==> src/rtl/cmd_sequencer.sv <==
// Fetch/issue sequencer for the byte-coded MOV/ADD/CMP/JMP/JEQ/JGG/HLT command set.
// Fetches commands from byte-wide memory, issues data commands and resolves jumps locally.
module cmd_sequencer #(
    parameter int                ADDR_W     = 8,
    parameter logic [ADDR_W-1:0] START_ADDR = {ADDR_W{1'b0}},
    parameter int                CNT_W      = 16
) (
    input  logic              clk,
    input  logic              rst_n,
    input  logic              start,
    output logic              mem_req,
    output logic [ADDR_W-1:0] mem_addr,
    input  logic              mem_valid,
    input  logic [7:0]        mem_rdata,
    output logic              exec_valid,
    input  logic              exec_ready,
    output logic [5:0]        exec_flags,
    output logic [7:0]        exec_arg0,
    output logic [7:0]        exec_arg1,
    input  logic              flag_eq,
    input  logic              flag_gt,
    output logic [ADDR_W-1:0] pc,
    output logic              busy,
    output logic              halted,
    output logic              err_opcode,
    output logic [CNT_W-1:0]  retired
);

    typedef enum logic [2:0] {
        S_IDLE     = 3'd0,
        S_FETCH_OP = 3'd1,
        S_FETCH_B1 = 3'd2,
        S_FETCH_B2 = 3'd3,
        S_ISSUE    = 3'd4,
        S_JUMP     = 3'd5,
        S_HALT     = 3'd6
    } state_t;

    localparam logic [7:0] OP_MOV = 8'd77;
    localparam logic [7:0] OP_ADD = 8'd65;
    localparam logic [7:0] OP_CMP = 8'd67;
    localparam logic [7:0] OP_JMP = 8'd74;
    localparam logic [7:0] OP_JEQ = 8'd69;
    localparam logic [7:0] OP_JGG = 8'd71;
    localparam logic [7:0] OP_HLT = 8'd72;

    localparam logic [ADDR_W-1:0] ADDR_ONE = ADDR_W'(2'd1);
    localparam logic [ADDR_W-1:0] ADDR_TWO = ADDR_W'(2'd2);
    localparam logic [CNT_W-1:0]  CNT_ONE  = CNT_W'(1'b1);

    // Command length in bytes; zero marks an unknown opcode.
    function automatic logic [1:0] op_size(input logic [7:0] op);
        case (op)
            OP_MOV:                 op_size = 2'd3;
            OP_JMP, OP_JEQ, OP_JGG: op_size = 2'd2;
            OP_ADD, OP_CMP, OP_HLT: op_size = 2'd1;
            default:                op_size = 2'd0;
        endcase
    endfunction

    function automatic logic [5:0] op_flags(input logic [7:0] op);
        case (op)
            OP_MOV:  op_flags = 6'b100000;
            OP_ADD:  op_flags = 6'b010000;
            OP_CMP:  op_flags = 6'b001000;
            OP_JMP:  op_flags = 6'b000100;
            OP_JEQ:  op_flags = 6'b000010;
            OP_JGG:  op_flags = 6'b000001;
            default: op_flags = 6'b000000;
        endcase
    endfunction

    function automatic logic is_fetch(input state_t s);
        is_fetch = (s == S_FETCH_OP) || (s == S_FETCH_B1) || (s == S_FETCH_B2);
    endfunction

    state_t              state_r, state_s;
    logic [7:0]          op_r, op_s;
    logic [7:0]          b1_r, b1_s;
    logic [7:0]          b2_r, b2_s;
    logic [ADDR_W-1:0]   pc_r, pc_s;
    logic [CNT_W-1:0]    retired_r, retired_s;
    logic                err_r, err_s;
    logic                mem_req_r, mem_req_s;
    logic [ADDR_W-1:0]   mem_addr_r, mem_addr_s;
    logic                exec_valid_r, exec_valid_s;
    logic [5:0]          exec_flags_r, exec_flags_s;
    logic [7:0]          arg0_r, arg0_s;
    logic [7:0]          arg1_r, arg1_s;
    logic                busy_r, busy_s;
    logic                halted_r, halted_s;
    logic                mem_fire_s;
    logic                exec_fire_s;
    logic                taken_s;

    // mem_req_r is only ever high in fetch states, so this qualifies stray mem_valid away
    assign mem_fire_s  = mem_req_r & mem_valid;
    assign exec_fire_s = exec_valid_r & exec_ready;

    // Jump condition evaluated in the single JUMP cycle
    always_comb begin
        case (op_r)
            OP_JMP:  taken_s = 1'b1;
            OP_JEQ:  taken_s = flag_eq;
            OP_JGG:  taken_s = flag_gt;
            default: taken_s = 1'b0;
        endcase
    end

    // FSM state register
    always_ff @(posedge clk or negedge rst_n) begin
        if (!rst_n) begin
            state_r <= S_IDLE;
        end else begin
            state_r <= state_s;
        end
    end

    // FSM next-state logic
    always_comb begin
        state_s = state_r;
        case (state_r)
            S_IDLE, S_HALT: begin
                if (start) state_s = S_FETCH_OP;
                else       state_s = state_r;
            end
            S_FETCH_OP: begin
                if (mem_fire_s) begin
                    case (mem_rdata)
                        OP_MOV, OP_JMP, OP_JEQ, OP_JGG: state_s = S_FETCH_B1;
                        OP_ADD, OP_CMP:                 state_s = S_ISSUE;
                        default:                        state_s = S_HALT;
                    endcase
                end else begin
                    state_s = state_r;
                end
            end
            S_FETCH_B1: begin
                if (mem_fire_s) state_s = (op_r == OP_MOV) ? S_FETCH_B2 : S_JUMP;
                else            state_s = state_r;
            end
            S_FETCH_B2: begin
                if (mem_fire_s) state_s = S_ISSUE;
                else            state_s = state_r;
            end
            S_ISSUE: begin
                if (exec_fire_s) state_s = S_FETCH_OP;
                else             state_s = state_r;
            end
            S_JUMP:  state_s = S_FETCH_OP;
            default: state_s = S_IDLE;
        endcase
    end

    // FSM output logic: next values for every registered output and datapath register
    always_comb begin
        op_s      = op_r;
        b1_s      = b1_r;
        b2_s      = b2_r;
        pc_s      = pc_r;
        retired_s = retired_r;
        err_s     = err_r;
        case (state_r)
            S_IDLE, S_HALT: begin
                if (start) begin
                    pc_s  = START_ADDR;
                    err_s = 1'b0;
                end else begin
                    pc_s  = pc_r;
                    err_s = err_r;
                end
            end
            S_FETCH_OP: begin
                if (mem_fire_s) begin
                    op_s = mem_rdata;
                    b1_s = 8'd0;
                    b2_s = 8'd0;
                    if (mem_rdata == OP_HLT) begin
                        retired_s = retired_r + CNT_ONE;
                    end else if (op_size(mem_rdata) == 2'd0) begin
                        err_s = 1'b1;
                    end else begin
                        retired_s = retired_r;
                    end
                end else begin
                    op_s = op_r;
                end
            end
            S_FETCH_B1: begin
                if (mem_fire_s) b1_s = mem_rdata;
                else            b1_s = b1_r;
            end
            S_FETCH_B2: begin
                if (mem_fire_s) b2_s = mem_rdata;
                else            b2_s = b2_r;
            end
            S_ISSUE: begin
                if (exec_fire_s) begin
                    pc_s      = pc_r + ADDR_W'(op_size(op_r));
                    retired_s = retired_r + CNT_ONE;
                end else begin
                    pc_s      = pc_r;
                end
            end
            S_JUMP: begin
                if (taken_s) pc_s = ADDR_W'(b1_r);
                else         pc_s = pc_r + ADDR_TWO;
                retired_s = retired_r + CNT_ONE;
            end
            default: begin
                pc_s = pc_r;
            end
        endcase

        // A completing read forces one idle request cycle before the next fetch.
        mem_req_s = is_fetch(state_s) & ~mem_fire_s;
        case (state_s)
            S_FETCH_OP: mem_addr_s = pc_s;
            S_FETCH_B1: mem_addr_s = pc_s + ADDR_ONE;
            S_FETCH_B2: mem_addr_s = pc_s + ADDR_TWO;
            default:    mem_addr_s = {ADDR_W{1'b0}};
        endcase

        exec_valid_s = (state_s == S_ISSUE);
        if (exec_valid_s) begin
            exec_flags_s = op_flags(op_s);
            arg0_s       = b1_s;
            arg1_s       = b2_s;
        end else begin
            exec_flags_s = 6'd0;
            arg0_s       = 8'd0;
            arg1_s       = 8'd0;
        end

        busy_s   = (state_s != S_IDLE) && (state_s != S_HALT);
        halted_s = (state_s == S_HALT);
    end

    // Datapath and output registers
    always_ff @(posedge clk or negedge rst_n) begin
        if (!rst_n) begin
            op_r         <= 8'd0;
            b1_r         <= 8'd0;
            b2_r         <= 8'd0;
            pc_r         <= START_ADDR;
            retired_r    <= {CNT_W{1'b0}};
            err_r        <= 1'b0;
            mem_req_r    <= 1'b0;
            mem_addr_r   <= {ADDR_W{1'b0}};
            exec_valid_r <= 1'b0;
            exec_flags_r <= 6'd0;
            arg0_r       <= 8'd0;
            arg1_r       <= 8'd0;
            busy_r       <= 1'b0;
            halted_r     <= 1'b0;
        end else begin
            op_r         <= op_s;
            b1_r         <= b1_s;
            b2_r         <= b2_s;
            pc_r         <= pc_s;
            retired_r    <= retired_s;
            err_r        <= err_s;
            mem_req_r    <= mem_req_s;
            mem_addr_r   <= mem_addr_s;
            exec_valid_r <= exec_valid_s;
            exec_flags_r <= exec_flags_s;
            arg0_r       <= arg0_s;
            arg1_r       <= arg1_s;
            busy_r       <= busy_s;
            halted_r     <= halted_s;
        end
    end

    assign mem_req    = mem_req_r;
    assign mem_addr   = mem_addr_r;
    assign exec_valid = exec_valid_r;
    assign exec_flags = exec_flags_r;
    assign exec_arg0  = arg0_r;
    assign exec_arg1  = arg1_r;
    assign pc         = pc_r;
    assign busy       = busy_r;
    assign halted     = halted_r;
    assign err_opcode = err_r;
    assign retired    = retired_r;

endmodule

==> config.mk <==
export PLATFORM = ihp-sg13g2
export DESIGN_NAME = cmd_sequencer
export DESIGN_NICKNAME = d
export VERILOG_FILES = /design/src/rtl/cmd_sequencer.sv
export SDC_FILE = /design/constraint.sdc
export NUM_CORES = 1
export LEC_CHECK = 0
export BUFFER_PORTS_ARGS = -buffer_cell sg13g2_buf_4
export CAP_MARGIN = 25
export CORE_MARGIN = 20
export CORE_UTILIZATION = 25
export CTS_BUF_LIST = sg13g2_buf_8
export DETAILED_ROUTE_END_ITERATION = 10
export PLACE_DENSITY = 0.49
export SETUP_SLACK_MARGIN = 0.4
export SLEW_MARGIN = 20
export SYNTH_ARGS = -nofsm -noshare
export SYNTH_HDL_FRONTEND = slang
export SYNTH_SLANG_ARGS = --single-unit
==> constraint.sdc <==
create_clock -name clk -period 2.7 [get_ports clk]
set_input_delay 0.54 -clock clk [delete_from_list [all_inputs] [get_ports clk]]
set_output_delay 0.54 -clock clk [all_outputs]
set_load 0.03 [all_outputs]
==> impl_metrics.csv, run 1 <==
group,metric,value,unit
outcome,status,"finished, violations left",
outcome,violations,"fanout limit",
worst_setup_path,critPathMaxStageDelay,0.28,ns
grt,antenna_found_initial,0,
power,power_frac_clock,19.4,%
power,sw_frac_of_total,28.6,%
floorplan,initial_core_util,25.5,%
clock_network,numCtsBuffers,17,
clock_network,ctsRootBufferMaster,"sg13g2_buf_8",
cells_and_area,final_layout_size_suffix_gt1_share,19.4,%
route,metal3WireLength,7.97,mm
timing,rsz0062_at_grt,"no",
floorplan,die_w,220,um
clock_network,ctsLongestPathBuffers,2,
route,route.detailed.wl_per_inst,28.9,um
placement,detailedPlace.worstSlack,0.292,ns
route,detailedRoute.firstPassIterationCount,4,
synth,netlist-cell-type-count,40,
power,power.density_cell_area,439,nW/um2
grt,grt_use_total,4.82,%
worst_setup_path,length_in_cells_of_the_worst_reg_to_reg_path,12,
power,power_frac_comb,27.9,%
worst_setup_path,reg2reg_to,"mem_addr[7]$_DFF_PN0_",
floorplan,num_rows,47,
clock_network,clock_tree.htree_level_count,4,
cells_and_area,post-route-util,29.8,%
power,internal-power,0.00299,W
power,ir_worst_vdd,30300,uV
grt,grt_max_degree,17,
synth,post_synth_most_frequent_cells,"sg13g2_dfrbpq_1, sg13g2_o21ai_1, sg13g2_and2_1",
floorplan,die_outline_area,48600,um2
synth,biggest_area_contributors_in_the_synthesized_netlist,"sg13g2_dfrbpq_1, sg13g2_o21ai_1, sg13g2_and2_1, sg13g2_nand3_1, sg13g2_nand2_1",
clock_network,ctsResizeCount,0,
placement,gp_congestion,0.502,
worst_setup_path,cp-end-kind,"flop",
synth,synth_largest_type_area_fraction,51.8,%
worst_setup_path,timing.critical_path.from_type,"input pin",
floorplan,ios,74,
timing,setup_slack,0.605,ns
synth,yosys.area.top_type,"sg13g2_dfrbpq_1",
cells_and_area,num_antenna_cells,0,
worst_setup_path,cpMostUsedCell,"sg13g2_nand4_1",
worst_setup_path,timing_endpoint_of_the_critical_path,"mem_addr[7]$_DFF_PN0_",
timing,tightest_slew,0.395,ns
job,drv.max_cap_violation_count,0,
route,metal4WireLength,422,um
synth,synthesis.area_per_instance,16.9,um2
timing,pins_over_their_fanout_limit,1,
grt,grt_pass1_vias,3816,
timing,final_hold_viol_count,0,
power,net_sw_power,0.00120,W
synth,synthMostInstantiatedCell,"sg13g2_dfrbpq_1",
cells_and_area,finish.net_count,595,
worst_setup_path,required,2.80,ns
route,drt_drc_violations_left,0,
worst_setup_path,timing_worst_setup_path_type,"input pin to flop",
timing,slew_violations,0,
floorplan,floorplan.die.height,220,um
route,final_ant_viol_nets,0,
synth,syn_nets,498,
synth,flip_flop_and_latch_count_after_synthesis,86,
route,drt_iter0_drc,146,
power,power.total,0.00419,W
synth,postSynthCellCount,483,
clock_network,tritoncts,"done",
timing,finalWorstPathRequiredPeriod,2.10,ns
power,share_seq_of_total_power,52.6,%
route,num_vias,3601,
cells_and_area,syn_to_final_growth,17.0,%
worst_setup_path,r2r_start,"op_r[1]$_DFF_PN0_",
synth,ys_dominant_reg_cell,"sg13g2_dfrbpq_1",
timing,setup_viol_count_final,0,
route,postRouteWirelength,17.0,mm
clock_network,clk_latency,0.23,ns
hold_path,holdCritPathClass,"flop to flop",
synth,yosysWarningCount,1,
timing,max_freq,477,MHz
timing,total_negative_setup_slack,0,ns
clock_network,clock_pin_slew_worst_setup_and_hold_paths,0.03,ns
synth,synth.yosys.seq_area_share,51.8,%
grt,grt-ovfl-total,0,
worst_setup_path,timing.reg2reg.setup_slack,0.64,ns
worst_setup_path,cpLargestDelayFamily,"compound AO/OA/AOI/OAI gates",
timing,slew_headroom,84.3,%
grt,grt_pass1_wl,26.1,mm
power,cellLeakagePower,1450,nW
worst_setup_path,worst-endpoint-arrival,2.19,ns
route,routedLengthmetal2,8.57,mm
worst_setup_path,path_depth,11,
floorplan,core_area,32000,um2
worst_setup_path,timing.critical_path.slowest_stage_cell,"sg13g2_a221oi_1",
route,avgViaCountPerCell,6.12,
worst_setup_path,crit_buf_inv,2,
hold_path,worstHoldPathCells,1,
worst_setup_path,crit_path_cell_trace,"buf_4 > mux2_2 > nand4_1 > a21o_1 > mux2_2 > a22oi_1 > a221oi_1 > nand4_1 > buf_2 > o21ai_1 > nand4_1",
clock_network,holdBufCountCts,0,
worst_setup_path,critical_path.startpoint,"flag_eq",
clock_network,numClockSinks,86,
timing,fin_worst_skew,0.00397,ns
placement,io_buffers,73,
floorplan,n_tap_cell,0,
synth,post_synth_instance_area,8140,um2
worst_setup_path,critPathMaxFanout,7,
timing,final_worst_path_period_share,77.6,%
placement,place_hpwl,13.6,mm
[repair_timing]
| item | 4_1_cts | 5_1_grt |
|---|---|---|
| setup buffers | 0 | 1 |
| hold endpoints to repair | 0 | 0 |
| setup endpoints to repair | 0 | 2 |
[power by group through the flow]
stage | Sequential, W | Clock, W | Combinational (W)
after floorplan | 0.00226 | 0 | 0.000832
after global routing | 0.00223 | 0.000882 | 0.00130
after global placement | 0.00222 | 0 | 0.00117
final | 0.00220 | 0.000814 | 0.00117
after CTS | 0.00221 | 0.000836 | 0.00118
after detailed placement | 0.00222 | 0 | 0.00117
[worst reg2reg max path, stage delays in order, from the launching register on]
cell and delay, ns:
sg13g2_dfrbpq_1 0.20, sg13g2_buf_1 0.16, sg13g2_or2_2 0.14, sg13g2_and4_1 0.16
sg13g2_a221oi_1 0.05, sg13g2_buf_1 0.18, sg13g2_or4_2 0.26, sg13g2_and4_1 0.12
sg13g2_a221oi_1 0.20, sg13g2_nand4_1 0.15, sg13g2_buf_2 0.13, sg13g2_o21ai_1 0.09
sg13g2_nand4_1 0.10
[sequential cells by signal, indices dropped and copies added, names as in the netlist]
signal and cells:
retired 16, b1_r 8, b2_r 8, exec_arg0 8, exec_arg1 8, mem_addr 8, op_r 8, pc 8
exec_flags 6, state_r 3, busy 1, err_opcode 1, exec_valid 1, halted 1, mem_req 1
[routing by layer]
metal | part of all wire (%) | vias to the layer above | GRT usage (%)
Metal3 | 47 | 67 | 8.21
Metal5 | 0.14 | - | 0
Metal1 | - | 1897 | -
Metal4 | 2.5 | 3 | 0.100
Metal2 | 50 | 1634 | 11.3
[logic make-up (layout without fill, tap and decap cells)]
group | after synthesis | count (layout) | share of synthesized area [%]
buffers and inverters | 66 | 171 | 7.24
multiplexers | 8 | 8 | 1.89
XOR/XNOR | 22 | 22 | 3.92
AND/OR/NAND/NOR | 209 | 209 | 23.9
flip-flops | 86 | 86 | 51.8
AO/OA/AOI/OAI | 92 | 92 | 11.3
[layout by cell type (no fill, tap or decap), drive strengths merged]
cell,instances
buf,127
dfrbpq,86
o21ai,52
inv,44
nand2,35
and2,34
nand3,30
nor2,24
nand2b,18
a21oi,18
nor3,17
xnor2,13
nor2b,13
a22oi,11
xor2,9
or2,9
mux2,8
and4,7
nand4,6
a21o,6
a221oi,5
nor4,4
or3,4
nand3b,3
or4,3
and3,2
[through the flow]
step | area, um2 | std cells | hold WS (ns)
final | 9530 | 588 | 0.287
after global routing | 9530 | 588 | 0.309
after CTS | 9520 | 587 | 0.288
after detailed placement | 9060 | 560 | 0.278
after global placement | 9060 | 560 | 0.272
after floorplan | 8140 | 483 | 0.275
[final cells by class]
type / instances / area [um2]
fillers: 2142 / 22500
inverters: 34 / 187
clock buffers: 17 / 401
flip-flops and latches: 86 / 4210
repair buffers: 110 / 1330
clock inverters: 10 / 54.4
multi-input cells: 331 / 3340
[worst min path at each step]
stage | from | to | slack [ns]
3_3_place_gp | retired[15]$_DFFE_PN0P_ | retired[15]$_DFFE_PN0P_ | 0.27
5_1_grt | retired[15]$_DFFE_PN0P_ | retired[15]$_DFFE_PN0P_ | 0.31
2_1_floorplan | op_r[5]$_DFF_PN0_ | op_r[5]$_DFF_PN0_ | 0.27
6_report | retired[15]$_DFFE_PN0P_ | retired[15]$_DFFE_PN0P_ | 0.29
3_5_place_dp | retired[15]$_DFFE_PN0P_ | retired[15]$_DFFE_PN0P_ | 0.28
4_1_cts | retired[15]$_DFFE_PN0P_ | retired[15]$_DFFE_PN0P_ | 0.29
Power figures use the tool's default switching activity.
==> run 2, diff against run 1 <==
clock period = 2 ns   (was 2.7 ns; I/O delays follow)
==> run 2 against run 1 <==
  * The run still ends with fanout limit unresolved
  * Register-to-register slack got worse by 0.47 ns
  * Power increased by 45%
  * Sequential cell count unchanged
  * Global-route usage increased by 0.31 points
  * Worst setup slack got worse by 0.44 ns
  * Hold slack improved by 0.0064 ns
  * First-iteration DRC count increased by 27%
  * Final cell count increased by 13%
  * Count of clock-buffer cells in the layout unchanged
  * Critical path type is now flop to flop
  * Critical endpoint is now mem_addr[5]$_DFF_PN0_
  * Highest routed layer unchanged
==> impl_metrics.csv, run 2 (synthesis results as in run 1) <==
group,metric,value,unit
outcome,status,"finished, violations left",
outcome,violations,"fanout limit",
grt,antenna_found_initial,0,
worst_setup_path,critPathMaxStageDelay,0.21,ns
clock_network,clock_pin_slew_worst_setup_and_hold_paths,0.03,ns
clock_network,ctsRootBufferMaster,"sg13g2_buf_8",
clock_network,tritoncts,"done",
route,detailedRoute.firstPassIterationCount,4,
timing,final_hold_viol_count,0,
hold_path,timing.hold.worst_endpoint,"retired[15]$_DFFE_PN0P_",
hold_path,worstHoldPathCells,1,
cells_and_area,syn_to_final_growth,28.8,%
route,drt_drc_violations_left,0,
cells_and_area,final_layout_size_suffix_gt1_share,24.8,%
route,avgViaCountPerCell,5.82,
worst_setup_path,length_in_cells_of_the_worst_reg_to_reg_path,13,
timing,slew_headroom,86.0,%
route,num_vias,3873,
cells_and_area,final_cell_mix,"sg13g2_buf_1, sg13g2_dfrbpq_1, sg13g2_buf_4",
worst_setup_path,cpMostUsedCell,"sg13g2_buf_1",
grt,grt-ovfl-total,0,
power,power.density_cell_area,578,nW/um2
cells_and_area,finish.net_count,673,
cells_and_area,seqCellArea,4230,um2
power,ir_worst_vdd,12100,uV
cells_and_area,layout_commonest_cell,"sg13g2_buf_1",
timing,finalWorstPathRequiredPeriod,1.83,ns
worst_setup_path,reg2reg_to,"mem_addr[5]$_DFF_PN0_",
worst_setup_path,r2r_start,"op_r[3]$_DFF_PN0_",
worst_setup_path,timing.critical_path.slowest_stage_cell,"sg13g2_dfrbpq_2",
power,power.total,0.00606,W
cells_and_area,largest_reg_flops,16,
cells_and_area,num-fill-cells,2134,
timing,total_negative_setup_slack,0,ns
job,drv.max_cap_violation_count,0,
grt,grt_pass1_vias,4035,
floorplan,die_w,220,um
timing,tightest_slew,0.351,ns
worst_setup_path,worst-endpoint-arrival,1.95,ns
clock_network,numCtsBuffers,17,
worst_setup_path,required,2.12,ns
clock_network,holdBufCountCts,0,
route,routedLengthmetal2,9.52,mm
floorplan,die_outline_area,48600,um2
route,postRouteWirelength,18.3,mm
timing,setup_slack,0.169,ns
placement,io_buffers,73,
cells_and_area,area_occupied_by_multi_input_gates,3430,um2
grt,grt_use_total,5.13,%
worst_setup_path,timing.reg2reg.setup_slack,0.17,ns
worst_setup_path,cp-end-kind,"flop",
route,drt_iter0_drc,186,
worst_setup_path,timing.critical_path.from_type,"flop",
timing,fin_worst_skew,0.00397,ns
placement,detailedPlace.worstSlack,0.0134,ns
power,cellLeakagePower,1400,nW
clock_network,ctsLongestPathBuffers,2,
route,final_ant_viol_nets,0,
cells_and_area,num_antenna_cells,0,
cells_and_area,layout.cells.non_filler,666,
timing,slew_violations,0,
floorplan,floorplan.die.height,220,um
hold_path,holdCritPathClass,"flop to flop",
worst_setup_path,critPathMaxFanout,6,
route,metal3WireLength,8.50,mm
clock_network,numClockSinks,86,
worst_setup_path,critical_path.startpoint,"op_r[3]$_DFF_PN0_",
timing,final_worst_path_period_share,91.6,%
grt,grt_pass1_wl,27.6,mm
worst_setup_path,timing_worst_setup_path_type,"flop to flop",
placement,gp_congestion,0.505,
grt,grt_max_degree,17,
floorplan,ios,74,
route,metal4WireLength,286,um
hold_path,hp-start,"retired[15]$_DFFE_PN0P_",
placement,placedCellCount,598,
route,route.detailed.wl_per_inst,27.5,um
floorplan,core_area,32000,um2
timing,pins_over_their_fanout_limit,1,
timing,setup_viol_count_final,0,
worst_setup_path,crit_path_cell_trace,"nor2b_2 > and4_1 > a221oi_1 > buf_1 > buf_1 > or3_2 > a21o_1 > a221oi_1 > buf_1 > buf_2 > and2_2 > o21ai_1 > mux2_1",
floorplan,n_tap_cell,0,
clock_network,clk_latency,0.24,ns
timing,max_freq,546,MHz
placement,place_hpwl,14.4,mm
floorplan,num_rows,47,
floorplan,initial_core_util,25.5,%
timing,rsz0062_at_grt,"yes",
clock_network,clock_tree.htree_level_count,4,
==> run 2: worst max-delay path by stage <==
stage	depth (start not counted)	end	slack [ns]
3_3_place_gp	10	retired[15]$_DFFE_PN0P_	0.03
6_report	13	mem_addr[5]$_DFF_PN0_	0.17
3_5_place_dp	10	retired[15]$_DFFE_PN0P_	0.01
2_1_floorplan	10	retired[15]$_DFFE_PN0P_	0.11
4_1_cts	11	mem_addr[7]$_DFF_PN0_	0.15
5_1_grt	11	mem_addr[7]$_DFF_PN0_	-0.04
==> run 2: final cells by class <==
| class | instances | area share, % |
|---|---|---|
| repair buffers | 188 | 20.8 |
| flip-flops and latches | 86 | 40.3 |
| clock buffers | 17 | 3.82 |
| inverters | 34 | 1.83 |
| clock inverters | 10 | 0.519 |
| multi-input cells | 331 | 32.7 |
==> run 2: metal layers <==
layer,up-vias,track usage [%],share of wire (%)
Metal1,2057,-,-
Metal2,1751,12.1,52
Metal3,63,8.78,46
Metal4,2,0,1.6
Metal5,-,0,0.033
==> run 2: worst max-delay path: cells and delay by family (launching register included) <==
kind,cells,cell delay [ns]
and+or+nand+nor,4,0.55
DFF,1,0.21
AOI/OAI and AO/OA,4,0.47
muxes,1,0.12
buffers and inverters,4,0.37
==> run 2: timing repair <==
item | 4_1_cts | 5_1_grt
setup buffers | 26 | 15
cloned | 0 | 0
pin swaps | 21 | 30
endpoints found under the setup margin | 29 | 40
gates resized for setup | 14 | 47
==> run 2: report_power, final <==
part           internal, W  switching [W]  total (W)
Sequential         0.00281       0.000183    0.00300
Clock             0.000634       0.000476    0.00111
Combinational     0.000887        0.00107    0.00196
Total              0.00433        0.00173    0.00606
==> run 2: metrics by stage <==
step | hold slack (ns) | util (%) | cell area [um2]
floorplan | 0.275 | - | 8150
global placement | 0.279 | 29.3 | 9370
detailed placement | 0.286 | 29.3 | 9370
CTS | 0.288 | 31.4 | 10100
global route | 0.310 | 32.8 | 10500
finish | 0.294 | 32.8 | 10500
==> run 3, diff against run 2 <==
ABC_AREA = 1   (was default)
CORE_MARGIN = 22   (was 20)
PLACE_DENSITY = 0.47   (was 0.49)
==> run 3 against run 2 <==
  * The run still ends with fanout limit unresolved
  * Combinational power is 11% lower
  * First-iteration DRC count is 10% lower
  * Count of clock-buffer cells in the layout unchanged
  * Non-clock buffer count up 15
  * Via count shrank 1.2%
  * Synthesized cell count fell by 2.7%
  * Synthesized area shrank 7.2%
  * Utilization is 2.3 points higher
  * Global-route usage decreased by 0.18 points
  * Hold slack worse by 0.0032 ns
  * Critical endpoint is now mem_addr[6]$_DFF_PN0_
==> impl_metrics.csv, run 3 <==
group,metric,value,unit
outcome,status,"finished, violations left",
outcome,violations,"fanout limit",
timing,setup_viol_count_final,0,
timing,finalWorstPathRequiredPeriod,1.80,ns
clock_network,clock_pin_slew_worst_setup_and_hold_paths,0.03,ns
timing,max_freq,555,MHz
floorplan,initial_core_util,25.6,%
synth,post_synth_instance_area,7560,um2
grt,grt_pass1_wl,26.4,mm
worst_setup_path,timing.reg2reg.setup_slack,0.20,ns
synth,synthesis.area_per_instance,16.1,um2
synth,synthMostInstantiatedCell,"sg13g2_dfrbpq_1",
cells_and_area,final_cell_mix,"sg13g2_buf_1, sg13g2_dfrbpq_1, sg13g2_buf_4",
synth,netlist-cell-type-count,28,
clock_network,ctsLongestPathBuffers,2,
worst_setup_path,reg2reg_to,"mem_addr[6]$_DFF_PN0_",
worst_setup_path,r2r_start,"op_r[6]$_DFF_PN0_",
cells_and_area,largest_reg_flops,16,
route,metal3WireLength,7.69,mm
route,postRouteWirelength,17.4,mm
job,drv.max_cap_violation_count,0,
floorplan,num_rows,45,
synth,flip_flop_and_latch_count_after_synthesis,86,
timing,slew_violations,0,
grt,grt_pass1_vias,3968,
route,num_vias,3827,
worst_setup_path,timing.critical_path.slowest_stage_cell,"sg13g2_dfrbpq_2",
placement,placed_area,8980,um2
clock_network,numCtsBuffers,17,
cells_and_area,area_occupied_by_multi_input_gates,3120,um2
placement,place_hpwl,13.0,mm
cells_and_area,final_cell_area_excluding_filler_cells,10400,um2
timing,pins_over_their_fanout_limit,1,
hold_path,worstHoldPathCells,1,
cells_and_area,seqCellArea,4220,um2
worst_setup_path,timing_worst_setup_path_type,"flop to flop",
floorplan,die_outline_area,47500,um2
cells_and_area,layout.cells.non_filler,696,
cells_and_area,final_layout_size_suffix_gt1_share,30.7,%
worst_setup_path,critPathMaxStageDelay,0.19,ns
clock_network,holdBufCountCts,0,
hold_path,timing.hold.worst_endpoint,"retired[13]$_DFFE_PN0P_",
hold_path,hp-start,"retired[13]$_DFFE_PN0P_",
clock_network,numClockSinks,86,
placement,placedCellCount,591,
route,route.detailed.wl_per_inst,25.0,um
clock_network,tritoncts,"done",
worst_setup_path,timing.critical_path.from_type,"flop",
route,drt_iter0_drc,167,
synth,synth.yosys.seq_area_share,55.8,%
synth,syn_nets,485,
synth,biggest_area_contributors_in_the_synthesized_netlist,"sg13g2_dfrbpq_1, sg13g2_nand2_1, sg13g2_o21ai_1, sg13g2_inv_1, sg13g2_nor2_1",
placement,io_buffers,73,
cells_and_area,syn_to_final_growth,37.1,%
synth,yosys.area.top_type,"sg13g2_dfrbpq_1",
floorplan,ios,74,
timing,slew_headroom,86.7,%
grt,grt-ovfl-total,0,
route,drt_drc_violations_left,0,
worst_setup_path,crit_path_cell_trace,"inv_2 > nor2_2 > nand2_1 > nor2_1 > nor2_2 > nand3_1 > a21oi_2 > buf_4 > nor2b_2 > nand2_1 > nand2_1 > nor2b_2 > nor2b_2 > nor2_2 > nand2_2 > nor2_2 > nand3_1 > nand2_2 > nand2b_1 > nand2_1",
floorplan,die_w,218,um
floorplan,n_tap_cell,0,
synth,postSynthCellCount,470,
synth,synth_largest_type_area_fraction,55.8,%
timing,tightest_slew,0.333,ns
timing,rsz0062_at_grt,"yes",
hold_path,holdCritPathClass,"flop to flop",
cells_and_area,layout_commonest_cell,"sg13g2_buf_1",
cells_and_area,num_antenna_cells,0,
grt,grt_max_degree,17,
grt,grt_use_total,4.95,%
route,metal4WireLength,314,um
cells_and_area,post-route-util,35.1,%
clock_network,ctsRootBufferMaster,"sg13g2_buf_8",
cells_and_area,finish.net_count,703,
route,avgViaCountPerCell,5.50,
power,cellLeakagePower,1250,nW
worst_setup_path,length_in_cells_of_the_worst_reg_to_reg_path,20,
route,routedLengthmetal2,9.43,mm
placement,gp_congestion,0.507,
synth,post_synth_most_frequent_cells,"sg13g2_dfrbpq_1, sg13g2_nand2_1, sg13g2_inv_1",
timing,final_worst_path_period_share,90.0,%
worst_setup_path,cp-end-kind,"flop",
synth,ys_dominant_reg_cell,"sg13g2_dfrbpq_1",
floorplan,floorplan.die.height,218,um
timing,final_hold_viol_count,0,
power,power.total,0.00595,W
cells_and_area,num-fill-cells,1972,
worst_setup_path,critPathMaxFanout,4,
worst_setup_path,worst-endpoint-arrival,1.91,ns
power,ir_worst_vdd,18200,uV
clock_network,clock_tree.htree_level_count,4,
floorplan,core_area,29600,um2
synth,yosysWarningCount,1,
clock_network,clk_latency,0.24,ns
worst_setup_path,required,2.11,ns
route,detailedRoute.firstPassIterationCount,4,
route,final_ant_viol_nets,0,
power,power.density_cell_area,574,nW/um2
timing,total_negative_setup_slack,0,ns
grt,antenna_found_initial,0,
timing,fin_worst_skew,0.00620,ns
[run 3: worst max-delay path: cells and delay by family, from the launching register on]
family | cells | cell delay, ns
AO/OA/AOI/OAI | 1 | 0.08
buffers and inverters | 2 | 0.12
flip-flops | 1 | 0.19
AND/OR/NAND/NOR | 17 | 1.26
[run 3: stage by stage]
| stage | setup WS, ns | hold slack (ns) |
|---|---|---|
| 2_1_floorplan | 0.292 | 0.271 |
| 3_3_place_gp | 0.0221 | 0.286 |
| 3_5_place_dp | 0.0144 | 0.281 |
| 4_1_cts | 0.269 | 0.291 |
| 5_1_grt | 0.0536 | 0.310 |
| 6_report | 0.199 | 0.291 |
[run 3: worst max-delay path by stage]
stage | from | endpoint | slack, ns | depth (start not counted)
5_1_grt | op_r[1]$_DFF_PN0_ | mem_addr[7]$_DFF_PN0_ | 0.05 | 19
2_1_floorplan | mem_rdata[3] | retired[15]$_DFFE_PN0P_ | 0.29 | 14
3_5_place_dp | mem_rdata[6] | retired[15]$_DFFE_PN0P_ | 0.01 | 15
3_3_place_gp | mem_rdata[6] | retired[15]$_DFFE_PN0P_ | 0.02 | 15
4_1_cts | op_r[6]$_DFF_PN0_ | mem_addr[7]$_DFF_PN0_ | 0.27 | 20
6_report | op_r[6]$_DFF_PN0_ | mem_addr[6]$_DFF_PN0_ | 0.20 | 20
[run 3: kinds of logic (layout without fill, tap and decap cells)]
logic type,after synthesis,count (layout),synth area share (%)
flops,86,86,55.8
simple gates,214,214,24.9
buf+inv,72,298,5.71
xor+xnor,20,20,3.84
compound gates,78,78,9.74
[run 3: what timing repair did]
action	CTS	global route
gates resized for setup	37	45
endpoints found under the setup margin	39	47
pin swaps	23	34
setup buffers	52	26
[run 3: layout make-up]
type | count | share of cell area (%)
timing repair buffer | 203 | 20.8
clock buffer | 17 | 3.87
multi-input combinational | 312 | 30.1
clock inverter | 10 | 0.525
inverter | 68 | 4.01
sequential | 86 | 40.8
[run 3: power breakdown]
group / switching (W) / total (W) / internal, W
logic: 0.000996 / 0.00175 / 0.000754
clock network: 0.000462 / 0.00110 / 0.000634
registers: 0.000186 / 0.00310 / 0.00291
[run 3: layer usage]
layer | GRT usage [%] | share of wire (%) | up-vias
Metal5 | 0 | 0 | -
Metal4 | 0.0279 | 1.8 | 0
Metal3 | 8.19 | 44 | 77
Metal2 | 12.0 | 54 | 1723
Metal1 | - | - | 2027
